### src/rtl/timer_pkg.sv
`default_nettype none
// ============================================================================
// Module   : timer_pkg
// Purpose  : Timer register map, TCR/TSR bit positions and APB FSM states.
// Revision : 1.0
// ============================================================================
package timer_pkg;

   localparam logic [7:0] c_addr_tdr  = 8'h00;
   localparam logic [7:0] c_addr_tcr  = 8'h01;
   localparam logic [7:0] c_addr_tsr  = 8'h02;
   localparam logic [7:0] c_addr_tcnt = 8'h03;

   localparam int c_tcr_load   = 7;
   localparam int c_tcr_dn     = 5;
   localparam int c_tcr_en     = 4;
   localparam int c_tcr_cks_lo = 0;
   // Implemented TCR bits; 6, 3 and 2 are dropped on write so they read 0
   localparam logic [7:0] c_tcr_mask = 8'hB3;

   localparam int c_tsr_udf = 1;
   localparam int c_tsr_ovf = 0;

   typedef enum logic [1:0] {
      st_idle   = 2'd0,
      st_setup  = 2'd1,
      st_access = 2'd2,
      st_done   = 2'd3
   } apb_state_t;

   // Unmapped addresses and writes to the read-only counter are both errors
   function automatic logic access_err(input logic [7:0] addr, input logic write);
      return (addr > c_addr_tcnt) || (write && (addr == c_addr_tcnt));
   endfunction

endpackage
`default_nettype wire

### src/rtl/timer_apb_if.sv
`default_nettype none
// ============================================================================
// Module   : timer_apb_if
// Purpose  : APB slave protocol FSM with one fixed wait state and latched request.
// Revision : 1.0
// ============================================================================
module timer_apb_if
   import timer_pkg::*;
(
   input  logic       pclk,
   input  logic       preset,
   input  logic       psel,
   input  logic       penable,
   input  logic       pwrite,
   input  logic [7:0] paddr,
   input  logic [7:0] pwdata,
   input  logic [7:0] rdata,
   output logic [7:0] prdata,
   output logic       pready,
   output logic       pslverr,
   output logic       wr_en,
   output logic [7:0] acc_addr,
   output logic [7:0] wr_data
);

   apb_state_t r_state;
   apb_state_t w_state_nxt;
   logic [7:0] r_paddr;
   logic [7:0] r_pwdata;
   logic       r_pwrite;
   logic [7:0] r_prdata;
   logic       r_pready;
   logic       r_pslverr;
   logic       w_setup_entry;
   logic       w_to_done;
   logic       w_err;

   always_comb begin
      w_state_nxt = r_state;
      case (r_state)
         st_idle: begin
            if (psel && !penable) w_state_nxt = st_setup;
         end
         st_setup: begin
            if (!psel)        w_state_nxt = st_idle;
            else if (penable) w_state_nxt = st_access;
         end
         // A dropped psel in ACCESS abandons the transfer without a response
         st_access: w_state_nxt = psel ? st_done : st_idle;
         st_done:   w_state_nxt = st_idle;
         default:   w_state_nxt = st_idle;
      endcase
   end

   assign w_setup_entry = (r_state == st_idle) && (w_state_nxt == st_setup);
   assign w_to_done     = (w_state_nxt == st_done);
   assign w_err         = access_err(r_paddr, r_pwrite);

   always_ff @(posedge pclk or posedge preset) begin
      if (preset) begin
         r_state   <= st_idle;
         r_paddr   <= 8'h00;
         r_pwdata  <= 8'h00;
         r_pwrite  <= 1'b0;
         r_prdata  <= 8'h00;
         r_pready  <= 1'b0;
         r_pslverr <= 1'b0;
      end else begin
         r_state <= w_state_nxt;
         if (w_setup_entry) begin
            r_paddr  <= paddr;
            r_pwdata <= pwdata;
            r_pwrite <= pwrite;
         end
         // Response flops are loaded for the single DONE cycle only
         r_pready  <= w_to_done;
         r_pslverr <= w_to_done && w_err;
         r_prdata  <= (w_to_done && !r_pwrite && !w_err) ? rdata : 8'h00;
      end
   end

   assign prdata   = r_prdata;
   assign pready   = r_pready;
   assign pslverr  = r_pslverr;
   assign wr_en    = (r_state == st_done) && r_pwrite && !w_err;
   assign acc_addr = r_paddr;
   assign wr_data  = r_pwdata;

endmodule
`default_nettype wire

### src/rtl/timer_apb_regs.sv
`default_nettype none
// ============================================================================
// Module   : timer_apb_regs
// Purpose  : Timer TDR/TCR/TSR register file behind an APB slave port.
// Revision : 1.0
// ============================================================================
module timer_apb_regs
   import timer_pkg::*;
(
   input  logic       pclk,
   input  logic       preset,
   input  logic       psel,
   input  logic       penable,
   input  logic       pwrite,
   input  logic [7:0] paddr,
   input  logic [7:0] pwdata,
   output logic [7:0] prdata,
   output logic       pready,
   output logic       pslverr,
   output logic [7:0] tdr,
   output logic       tcr_load,
   output logic       tcr_dn,
   output logic       tcr_en,
   output logic [1:0] tcr_cks,
   input  logic [7:0] tcnt,
   input  logic       ovf_set,
   input  logic       udf_set
);

   logic [7:0] r_tdr;
   logic [7:0] r_tcr;
   logic [1:0] r_tsr;
   logic [1:0] w_tsr_nxt;
   logic       w_wr_en;
   logic       w_wr_tsr;
   logic [7:0] w_acc_addr;
   logic [7:0] w_wr_data;
   logic [7:0] w_rdata;

   timer_apb_if u_apb_if (
      .pclk     (pclk),
      .preset   (preset),
      .psel     (psel),
      .penable  (penable),
      .pwrite   (pwrite),
      .paddr    (paddr),
      .pwdata   (pwdata),
      .rdata    (w_rdata),
      .prdata   (prdata),
      .pready   (pready),
      .pslverr  (pslverr),
      .wr_en    (w_wr_en),
      .acc_addr (w_acc_addr),
      .wr_data  (w_wr_data)
   );

   always_comb begin
      case (w_acc_addr)
         c_addr_tdr:  w_rdata = r_tdr;
         c_addr_tcr:  w_rdata = r_tcr;
         c_addr_tsr:  w_rdata = {6'b000000, r_tsr};
         c_addr_tcnt: w_rdata = tcnt;
         default:     w_rdata = 8'h00;
      endcase
   end

   assign w_wr_tsr = w_wr_en && (w_acc_addr == c_addr_tsr);

   // Write-0-to-clear, then OR in the event pulses so a same-edge set wins
   always_comb begin
      w_tsr_nxt = r_tsr;
      if (w_wr_tsr) w_tsr_nxt = r_tsr & w_wr_data[1:0];
      w_tsr_nxt[c_tsr_udf] = w_tsr_nxt[c_tsr_udf] | udf_set;
      w_tsr_nxt[c_tsr_ovf] = w_tsr_nxt[c_tsr_ovf] | ovf_set;
   end

   always_ff @(posedge pclk or posedge preset) begin
      if (preset) begin
         r_tdr <= 8'h00;
         r_tcr <= 8'h00;
         r_tsr <= 2'b00;
      end else begin
         if (w_wr_en && (w_acc_addr == c_addr_tdr)) r_tdr <= w_wr_data;
         if (w_wr_en && (w_acc_addr == c_addr_tcr)) r_tcr <= w_wr_data & c_tcr_mask;
         r_tsr <= w_tsr_nxt;
      end
   end

   assign tdr      = r_tdr;
   assign tcr_load = r_tcr[c_tcr_load];
   assign tcr_dn   = r_tcr[c_tcr_dn];
   assign tcr_en   = r_tcr[c_tcr_en];
   assign tcr_cks  = r_tcr[c_tcr_cks_lo +: 2];

endmodule
`default_nettype wire
### config.mk
export PLATFORM = asap7
export DESIGN_NAME = timer_apb_regs
export DESIGN_NICKNAME = d
export VERILOG_FILES = /design/src/rtl/timer_pkg.sv /design/src/rtl/timer_apb_if.sv /design/src/rtl/timer_apb_regs.sv
export SDC_FILE = /design/constraint.sdc
export NUM_CORES = 1
export LEC_CHECK = 0
export CAP_MARGIN = 20
export CORE_MARGIN = 1.5
export CORE_UTILIZATION = 50
export CORNER = TC
export DETAILED_ROUTE_END_ITERATION = 7
export DONT_BUFFER_PORTS = 1
export PLACE_DENSITY = 0.68
export SKIP_LAST_GASP = 1
export SYNTH_ARGS = -nofsm -noshare
export SYNTH_HDL_FRONTEND = slang
export SYNTH_SLANG_ARGS = --single-unit
### constraint.sdc
# times in ps, capacitances in fF
create_clock -name pclk -period 290 [get_ports pclk]
set_input_delay 14.5 -clock pclk [delete_from_list [all_inputs] [get_ports pclk]]
set_output_delay 14.5 -clock pclk [all_outputs]
set_load 2 [all_outputs]
Word level (Yosys, flattened, before mapping)
Cells that the tools add are included.
{"block": "totals", "output_inout_bits": 23, "regBits": 44}
{"block": "classes", "eq_ne": 8, "n_lt_le_gt_ge": 1, "n_reduce_logical": 17, "mux": 8, "n_bitwise": 3}
{"cell": "$pmux 8 s4", "n": 1}
{"cell": "$eq 8x2->1 const B", "n": 2}
{"cell": "$logic_and 1x1->1", "n": 11}
{"cell": "$mux 2", "n": 5}
{"cell": "$eq 8x1->1 const B", "n": 1}
{"cell": "$gt 8x2->1 const B", "n": 1}
{"cell": "$logic_not 8->1", "n": 1}
{"cell": "$mux 8", "n": 1}
{"cell": "$pmux 2 s4", "n": 1}
{"cell": "$eq 2x2->1 const B", "n": 3}
{"cell": "$eq 2x1->1 const B", "n": 2}
{"cell": "$logic_not 1->1", "n": 3}
{"cell": "$and 2x2->2", "n": 1}
{"cell": "$logic_not 2->1", "n": 1}
{"cell": "$or 1x1->1", "n": 2}
{"cell": "$logic_or 1x1->1", "n": 1}

Longest topological paths before layout
Gate-level depths: netlist (run 1).
{"block": "logic_depth", "ltp_word": 8, "mapped_depth": 7, "depth_no_buf": 4}

Hierarchy
From an unflattened synthesis (run 1), not the netlist that was laid out.
{"block": "unflattened", "hier_cells": 236, "hier_area_um2": 33.067}
{"mod": "timer_apb_if", "seq_area_each_um2": 10.993, "n_inst": 1, "area_per_inst_um2": 19.158, "cells_per_inst": 125}
{"mod": "timer_apb_regs", "seq_area_each_um2": 5.686, "n_inst": 1, "area_per_inst_um2": 13.909, "cells_per_inst": 111}

Worst setup path after synthesis (run 1)
OpenSTA, ideal clock, no wires.
{"block": "synth_path", "kind": "flip-flop to flip-flop", "from": "reg u_apb_if.r_paddr[0] (netlist: u_apb_if.acc_addr[0])", "to": "reg r_tdr[0] (netlist: tdr[0])", "stages_incl_launch_ff": 8, "setup_ps": 18.8, "required_ps": 271.2, "arrival_time_ps": 197.5, "path_slack_ps": 73.6, "path_cell_list": "DFFASRHQNx1 BUFx6f AND2x4 AND4x1 BUFx6f BUFx12f NAND2x1 OA21x2"}
{"block": "synth_between", "elab_chain_cells": 6, "word_cells_on_any_way": 8, "cone_classes": "order compare: 1; eq/ne: 1; reduce/logical: 6"}
{"item": "from (decl)", "line_no": "timer_apb_if.sv:28", "rtl": "logic [7:0] r_paddr;"}
{"item": "from (signal assigned)", "line_no": "timer_apb_if.sv:71", "rtl": "r_paddr <= paddr;"}
{"item": "branches (longest 5 deep; another with $gt 8x2->1)"}
{"item": "$logic_and 1x1->1 *", "line_no": "timer_apb_regs.sv:83", "rtl": "if (w_wr_en && (w_acc_addr == c_addr_tdr)) r_tdr <= w_wr_data;"}
{"item": "to (signal assigned)", "line_no": "timer_apb_regs.sv:83"}
{"item": "to (decl)", "line_no": "timer_apb_regs.sv:30", "rtl": "logic [7:0] r_tdr;"}
Every way passes the cells marked *.
A chain may end at the register's enable or synchronous reset.

Worst setup path in the final report (run 1)
{"block": "layout_path", "from": "reg u_apb_if.r_state[1]", "to": "reg u_apb_if.r_paddr[2] (netlist: u_apb_if.acc_addr[2])"}
{"block": "layout_between", "elab_chain_cells": 5, "word_cells_on_any_way": 10, "cone_classes": "eq/ne: 4; mux: 4; reduce/logical: 2"}
{"item": "from (decl)", "line_no": "timer_apb_if.sv:26", "rtl": "apb_state_t r_state;"}
{"item": "from (signal assigned)", "line_no": "timer_apb_if.sv:61", "rtl": "r_state <= st_idle;"}
{"item": "from (signal assigned)", "line_no": "timer_apb_if.sv:69", "rtl": "r_state <= w_state_nxt;"}
{"item": "$mux 2", "line_no": "timer_apb_if.sv:46", "rtl": "else if (penable) w_state_nxt = st_access;"}
{"item": "$mux 2", "line_no": "timer_apb_if.sv:45", "rtl": "if (!psel) w_state_nxt = st_idle;"}
{"item": "$pmux 2 s4", "line_no": "timer_apb_if.sv:40", "rtl": "case (r_state)"}
{"item": "$eq 2x1->1", "line_no": "timer_apb_if.sv:55", "rtl": "assign w_setup_entry = (r_state == st_idle) && (w_state_nxt == st_setup);"}
{"item": "$logic_and 1x1->1 *", "line_no": "timer_apb_if.sv:55"}
Every way passes the cells marked *; elsewhere a longest branch is shown, timed or not.

==> metrics.md, run 1 <==
| Metric | Value |
|---|---|
| Worst r2r src | u_apb_if.r_state[1] |
| Pint | 0.256 mW |
| Grt ovf | 0 |
| Post-synthesis register bit count | 44 |
| Clock latency on the worst-skew pair | 55 ps |
| Seq/Total Area, Yosys | 53.3% |
| Die area | roughly 120 sq um |
| Critical path class | reg2reg |
| RSZ-0062 raised after global routing | no |
| Max Slew Vio Count | 0 |
| DR DRC count | 0 |
| Outcome | finished, final reports clean |
| Synth unique cells | 25 |
| CP max FO | 22 |
| Max Cap Viol | 0 |
| Cell count of the worst reg-to-reg path | 6 |
| Fin nets | 357 |
| Hold Violations, Final | 0 |
| Clock power share | ~30% |
| Post-Syn Area | 31.3 sq um |
| Routed vias/inst | 5.51 |
| Largest net degree at the start of global routing | 45 |
| Ant. Diodes | 0 |
| CP Data Required Time | between 300 and 400 ps |
| Share of post-route cells with drive strength above 1 | about half |
| DPL Wire Length | 416 um |
| GRT Resource Usage Total | 6.14% |
| Synthesized instance count | 203 |
| Chip Height | approximately 11 um |
| Clk sinks | 44 |
| Ys async rst share | 100% |
| Vias post-DR | 2110 |
| M3 wire length | 281 um |
| Root Buffer | BUFx2 |
| Setup violations, final | 0 |
| Crit-path max cell delay | approximately 90 ps |
| P_sw | 0.113 mW |
| Fill cells | 309 |
| CTS tree | done |
| Antenna Violating Nets Remaining | 0 |
| Tmin final | 268 ps |
| WHS Path Cells | 4 |
| First-pass GRT wire length | 951 um |
| Tcrit/Tclk final | 92.5% |
| M2 Wirelength | 225 um |
| Critical-path top delay cell | DFFASRHQNx1 |
| TritonCTS buffer count | 5 |
| Area delta synth->final | 29.0% |
| Sequential Power Share | 43.9% |
| CP Launch Type | flop |
| Clock tree buffer depth | 2 |
| Clock transition at path regs | between 30 and 40 ps |
| Critical hold path startpoint | tcnt[3] |
| CP Cell Sequence | INVx1 -> OR3x1 -> BUFx3 -> NAND2x1 -> OA21x2 -> BUFx2 |
| Worst-margin pin slew | between 150 and 200 ps |
| Final wirelength | 586 um |
| Headroom to the max-slew limit | 42.5% |
| Leakage power | 28.5 nW |
| Hold path endpoint | u_apb_if.prdata[3] |
| Worst Path Arrival | 308 ps |
| Crit path max-delay family | flip-flops |
| Synth Flop Type | DFFASRHQNx1 |
| WP buf/inv | 3 |
| Final setup TNS | 0 ps |
| Synthesized area per cell | about 0.15 sq um |
| Core box area | 59.6 sq um |
| Worst IR drop on VDD | ~2200 uV |
| Wirelength per Cell | between 1.5 and 2 um |
| DR WL M4 | 52 um |
| DRT iter0 DRCs | 47 |
| Routability cong. | 0.511 |
| Starting utilization of the core area | 52.5% |
| Combinational share of power | ~25% |
| Hold crit path type | in2reg |
| Port bufs | 0 |
| Die W | ~11 um |
| Fmax | 3.73 GHz |
| Crit. End Element | flop |
| # rows | 28 |
| Vias in the first global route | 2085 |
| Power density over the cells | 9140 nW/um^2 |
| Detailed Routing Iterations Pass 1 | 3 |
| Synth Warn # | 1 |
| R2R setup slack | 22 ps |
| Reg-to-Reg End | u_apb_if.acc_addr[2] |
| Htree depth | 2 |
| Post-layout utilization of the core | 67.7% |
| IO Count | 54 |
| Clk_skew | 4.78 ps |
| Switch share | 30.6% |
==> cell families (layout without fill, tap and decap cells) <==
logic type / after synthesis / in the layout / synth area share [%]
buf+inv: 40 / 121 / 9.09
flops: 44 / 44 / 53.3
simple gates: 68 / 68 / 20.5
other cells: 1 / 44 / 0.140
compound gates: 50 / 50 / 16.9
==> worst min-delay path: cells and delay by family <==
family          cells  cell delay [ps]
buf+inv             2               32
simple gates        1               18
compound gates      1               18
==> cell usage after synthesis, types with 2 or more instances <==
library cell  number  area [sq um]
BUFx6f             5         0.729
OR3x1              2         0.175
DFFASRHQNx1       44          16.7
NAND2x1           32          2.80
OAI21x1            3         0.350
OA21x2            40          4.08
NOR2x1             3         0.262
BUFx12f            2         0.525
AND4x1             3         0.306
AO22x1             3         0.394
INVx1             30          1.31
AND3x1             3         0.262
AND2x2            20          1.75
AO21x1             2         0.175
==> placed cells by master (no fill, tap or decap), drive strengths merged <==
| master | instances |
|---|---|
| BUF | 91 |
| DFFASRHQN | 44 |
| TIEHI | 44 |
| OA21 | 40 |
| NAND2 | 33 |
| INV | 30 |
| AND2 | 21 |
| AND4 | 4 |
| NOR2 | 3 |
| AND3 | 3 |
| AO22 | 3 |
| OAI21 | 3 |
| OR3 | 2 |
| AO21 | 2 |
| NOR3 | 1 |
| AND5 | 1 |
| OA211 | 1 |
| AOI211 | 1 |
==> worst max path at each step <==
stage | slack [ps] | cells past startpoint | start | to
after floorplan | 74 | 7 | u_apb_if.acc_addr[0] | tdr[0]
after global placement | 48 | 5 | u_apb_if.r_state[1] | u_apb_if.acc_addr[0]
after detailed placement | 47 | 3 | u_apb_if.acc_addr[0] | r_tcr[1]
after CTS | 24 | 6 | u_apb_if.r_state[1] | u_apb_if.acc_addr[2]
after global routing | 14 | 6 | u_apb_if.r_state[1] | u_apb_if.wr_data[0]
final | 22 | 6 | u_apb_if.r_state[1] | u_apb_if.acc_addr[2]
==> sequential cells by signal, indices dropped and copies added, names as in the netlist <==
register	count
u_apb_if.wr_data	8
u_apb_if.acc_addr	8
u_apb_if.r_state	2
r_tcr	5
u_apb_if.r_pwrite	1
u_apb_if.pslverr	1
u_apb_if.pready	1
r_tsr	2
u_apb_if.prdata	8
tdr	8
==> metal layers <==
metal	share of wire (%)	vias up	global-route usage [%]
M1	-	841	-
M2	38	1130	12.9
M3	48	106	12.3
M4	8.9	33	2.43
M5	4.6	0	2.27
M6	0	0	0
M7	0	-	0
==> per-stage QoR <==
stage	cell area, sq um	setup WS, ps	std cells	total power, mW	hold slack [ps]
after floorplan	33.2	73.6	246	0.227	16.9
final	40.3	21.8	383	0.368	4.45
after global placement	33.6	47.5	296	0.229	17.5
after global routing	40.3	13.8	383	0.380	2.42
after detailed placement	33.6	47.1	296	0.229	17.9
after CTS	40.3	24.0	383	0.369	3.50
==> power by group through the flow <==
stage | Clock [mW] | Combinational (mW) | Sequential, mW
floorplan | 0 | 0.0663 | 0.161
global placement | 0 | 0.0625 | 0.167
detailed placement | 0 | 0.0627 | 0.167
CTS | 0.115 | 0.0918 | 0.162
global route | 0.120 | 0.0975 | 0.163
finish | 0.114 | 0.0926 | 0.162
==> timing repair <==
| item | in CTS | in global routing |
|---|---|---|
| hold endpoints to repair | 75 | 0 |
| hold buffers | 79 | 0 |
| resized for setup | 0 | 0 |
| setup buffers | 0 | 0 |
==> final cells by class <==
type	count	area, sq um	area share, %
Sequential cell	44	16.7	41.4
Multi-Input combinational cell	118	11.7	29.0
Timing Repair Buffer	83	6.11	15.1
Tie cell	44	1.92	4.77
Tap cell	56	1.63	4.05
Inverter	30	1.33	3.29
Clock buffer	8	0.948	2.35
(Power assumes the default switching activity.)
==> inputs of run 2 (changes only) <==
PLACE_DENSITY = 0.7   (was 0.68)
clock period = 235 ps   (was 290 ps; I/O delays follow)
==> run 2 against run 1 <==
Via count increased by 3.4%; cell area grew 1.3%; non-clock buffer count increased by 7; power grew 14%; sequential power up 21%; critical path depth shrank 1; utilization rose by 0.88 points; critical path type unchanged; largest cell class unchanged.
==> metrics.md, run 2 (same netlist as run 1, synthesis figures left out) <==
| Metric | Value |
|---|---|
| Outcome | finished, final reports clean |
| First-pass GRT wire length | 1030 um |
| Leakage power | 29.3 nW |
| Fmax | 4.36 GHz |
| Clock transition at path regs | 37 ps |
| Tcrit/Tclk final | 97.5% |
| Final wirelength | 608 um |
| CP Launch Type | flop |
| R2R setup slack | just under 6 ps |
| Fin Hold WS | 1.74 ps |
| Placed cells | ~300 |
| Share of post-route cells with drive strength above 1 | between 40% and 50% |
| Max Slew Vio Count | 0 |
| Die W | 10.9 um |
| Worst-margin pin slew | about 110 ps |
| Detailed Routing Iterations Pass 1 | 2 |
| RSZ-0062 raised after global routing | no |
| DR DRC count | 0 |
| Cell count of the worst reg-to-reg path | 5 |
| Setup violations, final | 0 |
| Root Buffer | BUFx2 |
| Starting utilization of the core area | 52.5% |
| WHS Path Cells | 4 |
| DPL Wire Length | 406 um |
| Crit. End Element | flop |
| Max Cap Viol | 0 |
| Chip Height | around 11 um |
| Crit path launch | u_apb_if.r_state[0] |
| Clk sinks | 44 |
| # rows | 28 |
| Largest net degree at the start of global routing | 24 |
| Routed vias/inst | 5.59 |
| Pint | 0.285 mW |
| TritonCTS buffer count | 5 |
| Area delta synth->final | 30.6% |
| Clock latency on the worst-skew pair | 54 ps |
| Grt ovf | 0 |
| Critical path class | reg2reg |
| DRT iter0 DRCs | 36 |
| Worst IR drop on VDD | 2840 uV |
| Antenna Violating Nets Remaining | 0 |
| PnR worst setup slack | ~5.9 ps |
| Vias post-DR | 2181 |
| Worst Path Arrival | between 200 and 300 ps |
| Port bufs | 0 |
| Most frequent cells in the layout | BUFx2, DFFASRHQNx1, TIEHIx1, OA21x2, NAND2x1 |
| Sequential Power Share | between 40% and 50% |
| CP Data Required Time | 274 ps |
| Fill cells | a little over 300 |
| Worst r2r src | u_apb_if.r_state[0] |
| Hold path endpoint | u_apb_if.r_pwrite |
| Core box area | 59.6 sq um |
| Power density over the cells | ~10000 nW/um^2 |
| Routability cong. | 0.525 |
| Reg-to-Reg End | u_apb_if.acc_addr[6] |
| Tmin final | 229 ps |
| Htree depth | 2 |
| Switch share | 32.2% |
| Hold Violations, Final | 0 |
| Vias in the first global route | approximately 2200 |
| Fin nets | approximately 360 |
| Headroom to the max-slew limit | 67.2% |
| Setup WS pre-CTS | 10.5 ps |
| Commonest non-fill, non-tap cell in the layout | BUFx2 |
| GRT Resource Usage Total | 6.63% |
| IO Count | 54 |
| CP max FO | 19 |
| Hold crit path type | in2reg |
| Clk_skew | 5.49 ps |
| Clock power share | 26.2% |
| CTS tree | done |
| Wirelength per Cell | roughly 1.6 um |
| Critical hold path startpoint | penable |
| Clock tree buffer depth | 2 |
| Ant. Diodes | 0 |
| Die area | 119 sq um |
| Post-layout utilization of the core | around 69% |
| P_sw | 0.135 mW |
| Final setup TNS | 0 ps |
| Final cell count without fillers | 390 |
| Combinational share of power | 27.1% |
==> run 2: cell types whose count changed in the layout (fill, tap and decap cells not counted) <==
cell / change
BUFx2: +3
BUFx3: +3
BUFx6f: +3
BUFx10: -2
AND3x1: -1
AND3x2: +1
==> run 2: metrics by stage <==
| step | power, mW | area [sq um] |
|---|---|---|
| 2_1_floorplan | 0.281 | 33.2 |
| 3_3_place_gp | 0.290 | 34.3 |
| 3_5_place_dp | 0.290 | 34.3 |
| 4_1_cts | 0.420 | 40.8 |
| 5_1_grt | 0.435 | 40.9 |
| 6_report | 0.420 | 40.9 |
==> run 2: routing by layer <==
| metal | wire [um] | vias to the layer above | GRT usage (%) |
|---|---|---|---|
| M1 | - | 855 | - |
| M2 | 232 | 1183 | 14.4 |
| M3 | 289 | 115 | 12.9 |
| M4 | 56 | 28 | 2.26 |
| M5 | 29 | 0 | 2.85 |
| M6 | 0 | 0 | 0 |
| M7 | 0 | - | 0 |
==> run 2: area by class of cell <==
class                      instances  area (sq um)  area share (%)
inverter                          30          1.33            3.25
tap                               56          1.63            4.00
multi-input combinational        118          11.7            28.7
sequential                        44          16.7            40.8
tie                               44          1.92            4.71
timing repair buffer              90          6.88            16.8
clock buffer                       8         0.685            1.68
==> run 2: critical path: stages, from the launching register on <==
cell and delay (ps):
DFFASRHQNx1 83, NAND2x2 18, OR3x1 39, BUFx6f 31, NAND2x1 17, OA21x2 24
==> run 2: how the worst max path moves through the flow <==
stage	depth (start not counted)	slack (ps)	to
finish	5	6	u_apb_if.acc_addr[6]
global route	4	0.8	r_tcr[1]
CTS	4	0.9	u_apb_if.prdata[5]
detailed placement	4	11	u_apb_if.prdata[5]
global placement	4	14	u_apb_if.prdata[1]
floorplan	7	19	tdr[0]
==> run 2: power groups by stage <==
| stage | Clock [mW] | Combinational [mW] | Sequential (mW) |
|---|---|---|---|
| 6_report | 0.110 | 0.114 | 0.196 |
| 5_1_grt | 0.118 | 0.120 | 0.197 |
| 2_1_floorplan | 0 | 0.0819 | 0.199 |
| 3_5_place_dp | 0 | 0.0884 | 0.202 |
| 4_1_cts | 0.112 | 0.113 | 0.196 |
| 3_3_place_gp | 0 | 0.0886 | 0.201 |
==> run 2: what timing repair did <==
item,4_1_cts,5_1_grt
hold buffers,80,0
resized for setup,0,1
endpoints found under the hold margin,75,0
endpoints found under the setup margin,0,8
setup buffers,0,0
